**config.mk**
```make
export PLATFORM = ihp-sg13g2
export DESIGN_NAME = ahb_lite_arbiter
export DESIGN_NICKNAME = d
export VERILOG_FILES = /design/src/rtl/ahb_lite_arbiter.sv
export SDC_FILE = /design/constraint.sdc
export NUM_CORES = 1
export LEC_CHECK = 0
export ABC_AREA = 1
export BUFFER_PORTS_ARGS = -buffer_cell sg13g2_buf_2
export CORE_MARGIN = 20
export CORE_UTILIZATION = 25
export DETAILED_ROUTE_END_ITERATION = 8
export GPL_ROUTABILITY_DRIVEN = 0
export PLACE_DENSITY = 0.84
export SETUP_SLACK_MARGIN = 0.3
export SLEW_MARGIN = 20
export SYNTH_ARGS = -nofsm -noshare
export SYNTH_HDL_FRONTEND = slang
export SYNTH_SLANG_ARGS = --single-unit
```
**constraint.sdc**
```tcl
create_clock -name HCLK -period 0.8 [get_ports HCLK]
set_clock_uncertainty 0.15 [all_clocks]
set_input_delay 0.08 -clock HCLK [delete_from_list [all_inputs] [get_ports HCLK]]
set_output_delay 0.08 -clock HCLK [all_outputs]
set_load 0.1 [all_outputs]
```
**src/rtl/ahb_lite_arbiter.sv**
```systemverilog
// Round-robin AHB-Lite arbiter: NUM_MST masters share one slave port, ownership moves only after an accepted IDLE.
// Optional feature macro AHB_ARB_LOCK_EN: owner keeps the grant while it asserts HMASTLOCK.
module ahb_lite_arbiter #(
   parameter int NUM_MST = 2,
   parameter int ADDR_W  = 32,
   parameter int DATA_W  = 32
) (
   input  logic                       HCLK,
   input  logic                       HRESET,
   input  logic [NUM_MST*ADDR_W-1:0]  m_HADDR,
   input  logic [NUM_MST*2-1:0]       m_HTRANS,
   input  logic [NUM_MST-1:0]         m_HWRITE,
   input  logic [NUM_MST*3-1:0]       m_HSIZE,
   input  logic [NUM_MST*3-1:0]       m_HBURST,
   input  logic [NUM_MST*4-1:0]       m_HPROT,
   input  logic [NUM_MST-1:0]         m_HMASTLOCK,
   input  logic [NUM_MST*DATA_W-1:0]  m_HWDATA,
   output logic [NUM_MST-1:0]         m_HREADY,
   output logic [NUM_MST-1:0]         m_HRESP,
   output logic [DATA_W-1:0]          m_HRDATA,
   output logic [ADDR_W-1:0]          HADDR,
   output logic [1:0]                 HTRANS,
   output logic                       HWRITE,
   output logic [2:0]                 HSIZE,
   output logic [2:0]                 HBURST,
   output logic [3:0]                 HPROT,
   output logic                       HMASTLOCK,
   output logic [DATA_W-1:0]          HWDATA,
   output logic                       HSEL,
   output logic                       HREADY,
   input  logic                       HREADYOUT,
   input  logic                       HRESP,
   input  logic [DATA_W-1:0]          HRDATA,
   output logic [$clog2(NUM_MST)-1:0] HMASTER
);
   localparam int MW = $clog2(NUM_MST);
   localparam int unsigned N = NUM_MST;

   typedef enum logic [1:0] {
      IDLE   = 2'b00,
      BUSY   = 2'b01,
      NONSEQ = 2'b10,
      SEQ    = 2'b11
   } htrans_t;

   logic [MW-1:0]      down;
   logic [MW-1:0]      next_owner;
   logic [NUM_MST-1:0] req;
   htrans_t            owner_trans;
   logic               lock_held;
   logic               rel;
   logic               found;
   int unsigned        best_d;
   int unsigned        d;

   always_comb begin
      req = '0;
      for (int unsigned i = 0; i < N; i++) begin
         req[i] = m_HTRANS[2*i+1];
      end
   end

   assign owner_trans = htrans_t'(m_HTRANS[2*HMASTER +: 2]);

`ifdef AHB_ARB_LOCK_EN
   assign lock_held = m_HMASTLOCK[HMASTER];
   assign HMASTLOCK = ~HRESET & m_HMASTLOCK[HMASTER];
`else
   logic unused_lock;
   assign lock_held   = 1'b0;
   assign HMASTLOCK   = 1'b0;
   assign unused_lock = ^m_HMASTLOCK;
`endif

   assign rel = HREADYOUT & (owner_trans == IDLE) & ~lock_held;

   // Nearest requester above the owner (cyclic distance 1..N-1) wins.
   always_comb begin
      next_owner = HMASTER;
      found      = 1'b0;
      best_d     = N;
      d          = 0;
      for (int unsigned j = 0; j < N; j++) begin
         d = (j + N - 32'(HMASTER)) % N;
         if (req[j] && d != 0 && d < best_d) begin
            best_d     = d;
            next_owner = MW'(j);
            found      = 1'b1;
         end
      end
   end

   always_ff @(posedge HCLK or posedge HRESET) begin
      if (HRESET) begin
         HMASTER <= '0;
         down    <= '0;
      end else begin
         if (HREADYOUT) down <= HMASTER;
         if (rel && found) HMASTER <= next_owner;
      end
   end

   always_comb begin
      HADDR    = m_HADDR[HMASTER*ADDR_W +: ADDR_W];
      HTRANS   = HRESET ? IDLE : owner_trans;
      HWRITE   = m_HWRITE[HMASTER];
      HSIZE    = m_HSIZE[HMASTER*3 +: 3];
      HBURST   = m_HBURST[HMASTER*3 +: 3];
      HPROT    = m_HPROT[HMASTER*4 +: 4];
      HWDATA   = m_HWDATA[down*DATA_W +: DATA_W];
      HSEL     = ~HRESET;
      HREADY   = HREADYOUT;
      m_HRDATA = HRDATA;
   end

   // Non-owners stall only while they request; an idle non-owner sees ready.
   always_comb begin
      m_HREADY = '1;
      m_HRESP  = '0;
      for (int unsigned i = 0; i < N; i++) begin
         if (HRESET) begin
            m_HREADY[i] = 1'b1;
            m_HRESP[i]  = 1'b0;
         end else if (32'(HMASTER) == i) begin
            m_HREADY[i] = HREADYOUT;
            m_HRESP[i]  = HRESP;
         end else begin
            m_HREADY[i] = ~req[i];
            m_HRESP[i]  = 1'b0;
         end
      end
   end
endmodule
```
==> results.toml, run 1 <==
[synth]
yosys.area.top_type = "mux2_1"
synth_top_area_share_pct = 54.2
synth_cells = 159
synth-seq-area-share_pct = 4.18
synth_area_leaders = "mux2_1 (54%), buf_1 (11%), buf_16 (9.7%)"
synth_seq_cells = 2
avgSynthCellArea_um2 = 14.7
synth_cell_types = 18
synth.cell_area_um2 = 2340
postSynthNetCount = 351
synth-warning-count = 1

[clocking]
worst_setup_hold_path_clk_slew_ns = 0.03
cts_buffers = 3
clock-root-buffer = "buf_4"
clock_sink_count = 2
worstSkewPairLatency_ns = 0.16
tritoncts_clock_tree = "done"
cts.htree.levels = 1
clockBufferDepth = 2

[finish]
layout-area-overhead-vs-synth_pct = 243
filler_cell_count = 168
layoutNonFillerInstCount = 389
num_antenna_cells = 0
multi_input_area_um2 = 1780
finish.utilization_pct = 91.9
final_instance_area_um2 = 8040
final_cell_mix = "buf_2 (161), buf_16 (95), mux2_2 (75)"
nNetsFinal = 582
post_route_cells_drive_above_1_share_pct = 92.3
register_area_um2 = 102
mostFrequentLayoutCell = "buf_2"

[timing]
maxSlewViolCount = 0
layout_setup_ws_ns = -0.307
layout_min_cycle_time_ns = 1.11
slew_headroom_pct = 90.7
whs_ns = -0.0316
finalSetupViolations = 84
final_hold_viol_count = 2
setup_total_negative_slack_ns = -23.55
max_clock_freq_mhz = 903
worst_slew_pin_slew_ns = 0.232
grt_setup_unrepaired = "true"
drv_fanout = 0
finalCritPeriodShare_pct = 138

[grt]
grt_pass1_wl_um = 23200
grt_use_total_pct = 12.4
grt_antenna_before_repair = 0
maximum_number_of_pins_on_one_net_before_global_route_repair = 9
first_global_vias = 2253
overflow = 0

[critical_path]
worst_path_max_delay_cell = "dfrbpq_2"
crit_path_max_incr_delay_ns = 0.21
setup.worst_path.end_class = "output pin"
start_to_end_type_of_the_worst_setup_path = "reg2out"
timing.critical_path.max_delay_family = "buffers and inverters"
worst-path-buf-inv = 3
crit_top_cell = "buf_8"
path_cells = "buf_8 > buf_8 > mux2_2 > buf_16"
setup.worst_path.start_class = "flip-flop"
timing.critical_path.fanout_max = 7
critical_path_arrival_ns = 0.88
timing.critical_path.required_ns = 0.57

[power]
power-per-cell-area_nw_per_um2 = 1460
leakagePower_nw = 223
vdd.ir_drop.worst_uv = 11400

[route]
detail_route.first_pass.iterations = 4
via_per_inst = 5.55
totalWireLength_um = 18200
wl_per_cell_um = 46.8
drt-initial-drc-count = 132
route.antenna.remaining_nets = 0
routed-via-count = 2159
drt_drc_violations_left = 0

[hold_path]
min_path_type = "in2async"

[floorplanning]
ioPinCount = 309
floorplan.rows = 24
die_area_um2 = 18700
core-area_um2 = 8750
fp.dieH_um = 137
initial_core_util_pct = 26.8
well_tap_count = 0
die_width_um = 137

[outcome]
violations = "hold timing, setup timing"
run_status = "finished with violations"

[placed_design]
dpl_cell_area_um2 = 7490
number_of_placed_cells_counting_well_taps = 375
placement.io_buffers = 241
hpwl_um = 14700

[job]
maxCapViolCount = 0
## routing by layer
metal   global-route usage [%]  wire (um)  part of all wire (%)
Metal2                    30.3       9040                    50
Metal3                    19.6       8380                    46
Metal4                    1.23        778                   4.3
Metal5                       0          0                     0
## synth_stat cells, drive strengths merged
cell / n
a21oi: 1
buf: 44
dfrbpq: 2
inv: 8
mux2: 75
nand2: 12
nand2b: 1
nand3: 2
nor2: 9
nor3: 2
o21ai: 2
tielo: 1
## registers in the layout, summed over array words and instances (netlist names)
| register | cells |
|---|---|
| HMASTER | 1 |
| down | 1 |
## cell families (layout without fill, tap and decap cells)
kind of cell           after synthesis  count (layout)  synth area share, %
AND/OR/NAND/NOR                     26              26                 8.60
buffers and inverters               52             282                 27.3
AO/OA/AOI/OAI                        3               3                 1.16
multiplexers                        75              75                 58.5
other                                1               1                0.310
flip-flops                           2               2                 4.18
## area by class of cell
class / instances / share of cell area (%)
multi-input combinational: 104 / 22.1
clock buffer: 4 / 0.632
inverter: 8 / 1.26
tie: 1 / 0.0903
timing repair buffer: 270 / 74.6
sequential: 2 / 1.26
## repair_timing
item	in CTS	in global routing
setup buffers	7	3
gates resized for setup	30	8
pin swaps	6	3
endpoints found under the hold margin	2	2
endpoints found under the setup margin	86	86
## final timing paths
| kind | from | end | slack, ns | cells past startpoint |
|---|---|---|---|---|
| worst max-delay path | HMASTER | HADDR[28] | -0.31 | 4 |
| max in group asynchronous | HRESET | HMASTER | 0.51 | 2 |
| worst min-delay path | HRESET | down | -0.03 | 2 |
| worst min register to register | down | down | 0.35 | 4 |
| min in group HCLK | HRDATA[28] | m_HRDATA[28] | 0.01 | 0 |
| worst max register to register | HMASTER | HMASTER | -0.21 | 8 |
## per-stage QoR
| stage | power [mW] | setup slack (ns) | hold slack [ns] |
|---|---|---|---|
| after detailed placement | 10.8 | -0.170 | 0.0104 |
| after global placement | 10.6 | -0.134 | 0.0104 |
| after CTS | 11.5 | -0.301 | -0.0238 |
| final | 11.7 | -0.307 | -0.0316 |
| after floorplan | 6.32 | -0.765 | 0.0605 |
| after global routing | 12.0 | -0.334 | -0.0350 |
## where the power goes
group,internal (mW),total (mW),switching (mW)
Clock,0.150,0.213,0.0627
Sequential,0.194,0.230,0.0359
Combinational,5.92,11.3,5.39
## worst register-to-register path: stages, from the launching register on
cell      delay (ns)
dfrbpq_2        0.21
buf_16          0.10
inv_16          0.03
nand2b_1        0.06
nand2_2         0.05
buf_2           0.09
nand3_1         0.10
nand2_1         0.07
nand2_2         0.04
No activity file was read; power rests on OpenSTA's default activity.
==> run 2: changes to the inputs <==
--- a/config.mk
+++ b/config.mk
@@ -5,13 +5,12 @@
 export SDC_FILE = /design/constraint.sdc
 export NUM_CORES = 1
 export LEC_CHECK = 0
-export ABC_AREA = 1
 export BUFFER_PORTS_ARGS = -buffer_cell sg13g2_buf_2
 export CORE_MARGIN = 20
 export CORE_UTILIZATION = 25
 export DETAILED_ROUTE_END_ITERATION = 8
 export GPL_ROUTABILITY_DRIVEN = 0
-export PLACE_DENSITY = 0.84
+export PLACE_DENSITY = 0.83
 export SETUP_SLACK_MARGIN = 0.3
 export SLEW_MARGIN = 20
 export SYNTH_ARGS = -nofsm -noshare
==> results.toml, run 2 <==
[outcome]
run_status = "finished with violations"
violations = "setup timing"

[critical_path]
timing.critical_path.required_ns = 0.57
regToRegSetupSlack_ns = -0.16
timing.critical_path.fanout_max = 8
setup.worst_path.start_class = "flip-flop"
start_to_end_type_of_the_worst_setup_path = "reg2out"
critical_path_arrival_ns = 0.90
worst_path_max_delay_cell = "mux2_2"
path_cells = "buf_8 > buf_1 > mux2_2 > buf_16"
crit_path_max_incr_delay_ns = 0.22
setup.worst_path.end_class = "output pin"

[timing]
layout_setup_ws_ns = -0.331
setup_total_negative_slack_ns = -22.83
finalSetupViolations = 84
worst_slew_pin_slew_ns = 0.125
grt_setup_unrepaired = "true"
maxSlewViolCount = 0
slew_headroom_pct = 95.0
finalCritPeriodShare_pct = 141
final_hold_viol_count = 0
drv_fanout = 0
layout_min_cycle_time_ns = 1.13
max_clock_freq_mhz = 884

[synth]
synth_area_leaders = "mux2_1 (58%), buf_16 (19%), buf_1 (10%)"
synth_cell_types = 15
synth.cell_area_um2 = 2380
synth-seq-area-share_pct = 4.12
avgSynthCellArea_um2 = 16.4
synth_cells = 145
yosys.area.top_type = "mux2_1"
synth_seq_cells = 2
yosys.cell_count.top_type = "mux2_1"
synth_top_area_share_pct = 57.9
postSynthNetCount = 337
synth_top_cells_by_count = "mux2_1 (76), buf_1 (34), buf_16 (10)"
synth-warning-count = 1
ys_dominant_reg_cell = "dfrbpq_1"

[grt]
maximum_number_of_pins_on_one_net_before_global_route_repair = 9
grt_pass1_wl_um = 21700
first_global_vias = 2113
grt_use_total_pct = 11.1
grt_antenna_before_repair = 0
overflow = 0

[clocking]
clockBufferDepth = 2
clock-root-buffer = "buf_4"
tritoncts_clock_tree = "done"
cts.htree.levels = 1
worstSkewPairLatency_ns = 0.15
cts_buffers = 3
clock_sink_count = 2
cts_hold_buffers = 0
worst_setup_hold_path_clk_slew_ns = 0.02

[power]
power_switching_share_pct = 45.3
power-per-cell-area_nw_per_um2 = 553
totalPowerFinal_mw = 4.38
share_comb_of_total_power_pct = 92.2
vdd.ir_drop.worst_uv = 3750
intPower_mw = 2.40
power.clock.fraction_pct = 4.1
leakagePower_nw = 245
seq_power_share_pct = 3.7
switchingPower_mw = 1.98

[floorplanning]
die_width_um = 138
fp.dieH_um = 138
die_area_um2 = 18900
floorplan.rows = 25
ioPinCount = 309
core-area_um2 = 9160
well_tap_count = 0
initial_core_util_pct = 26.0

[route]
drt-initial-drc-count = 143
wl_per_cell_um = 42.0
totalWireLength_um = 15800
drt_drc_violations_left = 0
via_per_inst = 5.08
routed-via-count = 1915
route.antenna.remaining_nets = 0
detail_route.first_pass.iterations = 4

[finish]
post_route_cells_drive_above_1_share_pct = 94.2
nNetsFinal = 571
layout-area-overhead-vs-synth_pct = 233
final_cell_mix = "buf_2 (160), buf_16 (92), mux2_2 (75)"
mostFrequentLayoutCell = "buf_2"
num_antenna_cells = 0
filler_cell_count = 246
biggestRegsByFlops = "HMASTER x1, down x1"

[placed_design]
placement.io_buffers = 241
hpwl_um = 14200
pre_cts_slack_ns = -0.157

[hold_path]
min_path_type = "in2reg"

[job]
maxCapViolCount = 0
[run 2: path summary, 6_finish.rpt]
path                             start       to  cells after the start
max                            HMASTER   HWRITE                      4
min                        m_HTRANS[0]  HMASTER                      3
max reg2reg                    HMASTER  HMASTER                      6
min reg2reg                       down     down                      2
max in group asynchronous       HRESET  HMASTER                      3
min in group asynchronous       HRESET     down                      3
[run 2: kinds of logic (layout without fill, tap and decap cells)]
family | count (synthesis) | after routing | share of synthesized area [%]
buffers and inverters | 46 | 278 | 29.9
flip-flops | 2 | 2 | 4.12
AND/OR/NAND/NOR | 15 | 15 | 5.64
other | 1 | 1 | 0.305
AO/OA/AOI/OAI | 5 | 5 | 2.13
multiplexers | 76 | 76 | 57.9
[run 2: layer usage]
| layer | track usage, % | wire length [um] |
|---|---|---|
| Metal5 | 0 | 0 |
| Metal2 | 29.2 | 8780 |
| Metal3 | 16.5 | 6670 |
| Metal4 | 0.490 | 392 |
[run 2: timing repair]
action / CTS / global route
setup buffers: 7 / 1
endpoints found under the hold margin: 0 / 0
resized for setup: 33 / 6
setup endpoints to repair: 86 / 86
pin swaps: 2 / 1
[run 2: metrics by stage]
step / util, % / hold WS (ns) / std cells / instance area, um2
6_report: 86.4 / 0.00404 / 377 / 7920
5_1_grt: 86.4 / 0.0107 / 377 / 7920
4_1_cts: 85.6 / 0.000867 / 376 / 7840
3_5_place_dp: 80.3 / 0.0104 / 366 / 7360
3_3_place_gp: 80.3 / 0.0104 / 366 / 7360
2_1_floorplan: - / 0.0460 / 145 / 2790
[run 2: power by group through the flow]
stage | sequential (mW) | clock [mW] | combinational, mW
5_1_grt | 0.164 | 0.199 | 4.12
6_report | 0.163 | 0.180 | 4.04
3_5_place_dp | 0.164 | 0 | 3.87
4_1_cts | 0.163 | 0.187 | 4.02
2_1_floorplan | 0.168 | 0 | 2.28
3_3_place_gp | 0.163 | 0 | 3.80
[run 2: area by class of cell]
class / count / area (um2) / area share, %
multi-input cells: 96 / 1730 / 21.8
repair buffers: 273 / 6010 / 75.8
clock buffers: 3 / 43.5 / 0.550
inverters: 2 / 36.3 / 0.458
tie cells: 1 / 7.26 / 0.0916
flip-flops and latches: 2 / 102 / 1.28
[run 2: worst max-delay path, delay by kind of cell (launching register included)]
family / cells / cell delay (ns)
flip-flops: 1 / 0.21
buffers and inverters: 3 / 0.31
multiplexers: 1 / 0.22
==> run 3: changes to the inputs <==
--- a/config.mk
+++ b/config.mk
@@ -7,10 +7,11 @@
 export LEC_CHECK = 0
 export BUFFER_PORTS_ARGS = -buffer_cell sg13g2_buf_2
 export CORE_MARGIN = 20
-export CORE_UTILIZATION = 25
+export CORE_UTILIZATION = 26
+export CTS_BUF_LIST = sg13g2_buf_2
 export DETAILED_ROUTE_END_ITERATION = 8
 export GPL_ROUTABILITY_DRIVEN = 0
-export PLACE_DENSITY = 0.83
+export PLACE_DENSITY = 0.86
 export SETUP_SLACK_MARGIN = 0.3
 export SLEW_MARGIN = 20
 export SYNTH_ARGS = -nofsm -noshare
==> results.toml, run 3 (synthesis gave the netlist of run 2 again) <==
[route]
drt-initial-drc-count = 156
route.antenna.remaining_nets = 0
drt_drc_violations_left = 0
wl_per_cell_um = 50.3
totalWireLength_um = 19000
via_per_inst = 5.66
detail_route.first_pass.iterations = 4
routed-via-count = 2141

[grt]
grt_use_total_pct = 12.4
maximum_number_of_pins_on_one_net_before_global_route_repair = 9
grt_pass1_wl_um = 22700
grt_antenna_before_repair = 0
overflow = 0
first_global_vias = 2215

[timing]
maxSlewViolCount = 0
max_clock_freq_mhz = 901
setup_total_negative_slack_ns = -21.95
final_hold_viol_count = 0
finalSetupViolations = 84
slew_headroom_pct = 92.5
drv_fanout = 0
finalCritPeriodShare_pct = 139
grt_setup_unrepaired = "true"
whs_ns = 0.0101
layout_min_cycle_time_ns = 1.11
layout_setup_ws_ns = -0.310
worst_slew_pin_slew_ns = 0.187

[finish]
register_area_um2 = 102
multi_input_area_um2 = 1730
mostFrequentLayoutCell = "buf_2"
nNetsFinal = 572
post_route_cells_drive_above_1_share_pct = 94.7
final_cell_mix = "buf_2 (164), buf_16 (97), mux2_2 (75)"
biggestRegsByFlops = "HMASTER x1, down x1"
num_antenna_cells = 0
finish.utilization_pct = 92.7
layout-area-overhead-vs-synth_pct = 237
filler_cell_count = 159

[floorplanning]
core-area_um2 = 8670
ioPinCount = 309
well_tap_count = 0
die_area_um2 = 18400
fp.dieH_um = 136
floorplan.rows = 24
initial_core_util_pct = 27.5
die_width_um = 136

[clocking]
cts.htree.levels = 1
clockBufferDepth = 2
worst_setup_hold_path_clk_slew_ns = 0.03
cts_hold_buffers = 0
clock_sink_count = 2
clock-root-buffer = "buf_2"
tritoncts_clock_tree = "done"
cts_buffers = 3
worstSkewPairLatency_ns = 0.13

[critical_path]
timing.critical_path.required_ns = 0.57
timing.critical_path.fanout_max = 7
critical_path_arrival_ns = 0.88
setup.worst_path.start_class = "flip-flop"
start_to_end_type_of_the_worst_setup_path = "reg2out"
setup.worst_path.end_class = "output pin"

[outcome]
violations = "setup timing"
run_status = "finished with violations"

[power]
power-per-cell-area_nw_per_um2 = 550
totalPowerFinal_mw = 4.42
vdd.ir_drop.worst_uv = 3550
leakagePower_nw = 219

[job]
maxCapViolCount = 0

[placed_design]
placement.io_buffers = 241
hpwl_um = 14600

[hold_path]
min_path_type = "in2out"
[run 3: worst max-delay path, stage by stage, from the launching register on]
cell	delay, ns
dfrbpq_2	0.20
buf_8	0.10
and2_1	0.09
o21ai_1	0.12
buf_2	0.13
buf_16	0.10
[run 3: per-stage QoR]
stage / setup slack [ns] / std cells / cell area [um2]
final: -0.310 / 378 / 8030
after global routing: -0.349 / 378 / 8030
after CTS: -0.270 / 376 / 7790
after detailed placement: -0.179 / 366 / 7380
after global placement: -0.126 / 366 / 7380
after floorplan: -0.767 / 145 / 2790
[run 3: area by class of cell]
type | instances | area share (%)
multi-input combinational | 96 | 21.5
sequential | 2 | 1.26
timing repair buffer | 274 | 76.3
tie | 1 | 0.0904
inverter | 2 | 0.452
clock buffer | 3 | 0.339
[run 3: final timing paths]
check	startpoint	end	slack [ns]	cells past startpoint
max reg2reg	HMASTER	HMASTER	-0.23	6
max in group asynchronous	HRESET	down	0.34	3
max	HMASTER	m_HREADY[0]	-0.31	5
min in group asynchronous	HRESET	HMASTER	0.13	3
min reg2reg	HMASTER	HMASTER	0.41	4
min	HRDATA[30]	m_HRDATA[30]	0.01	0
[run 3: routing by layer]
| metal | global-route usage, % | routed length, um |
|---|---|---|
| Metal2 | 31.0 | 9900 |
| Metal3 | 19.0 | 8260 |
| Metal4 | 1.17 | 856 |
| Metal5 | 0 | 0 |
[run 3: where the power goes]
part | internal (mW) | switching, mW
logic | 2.14 | 2.00
registers | 0.149 | 0.0129
clock network | 0.0728 | 0.0416
total | 2.36 | 2.06
[run 3: repair_timing]
action / 4_1_cts / 5_1_grt
gates resized for setup: 33 / 17
pin swaps: 2 / 2
setup buffers: 7 / 2
setup endpoints to repair: 86 / 86
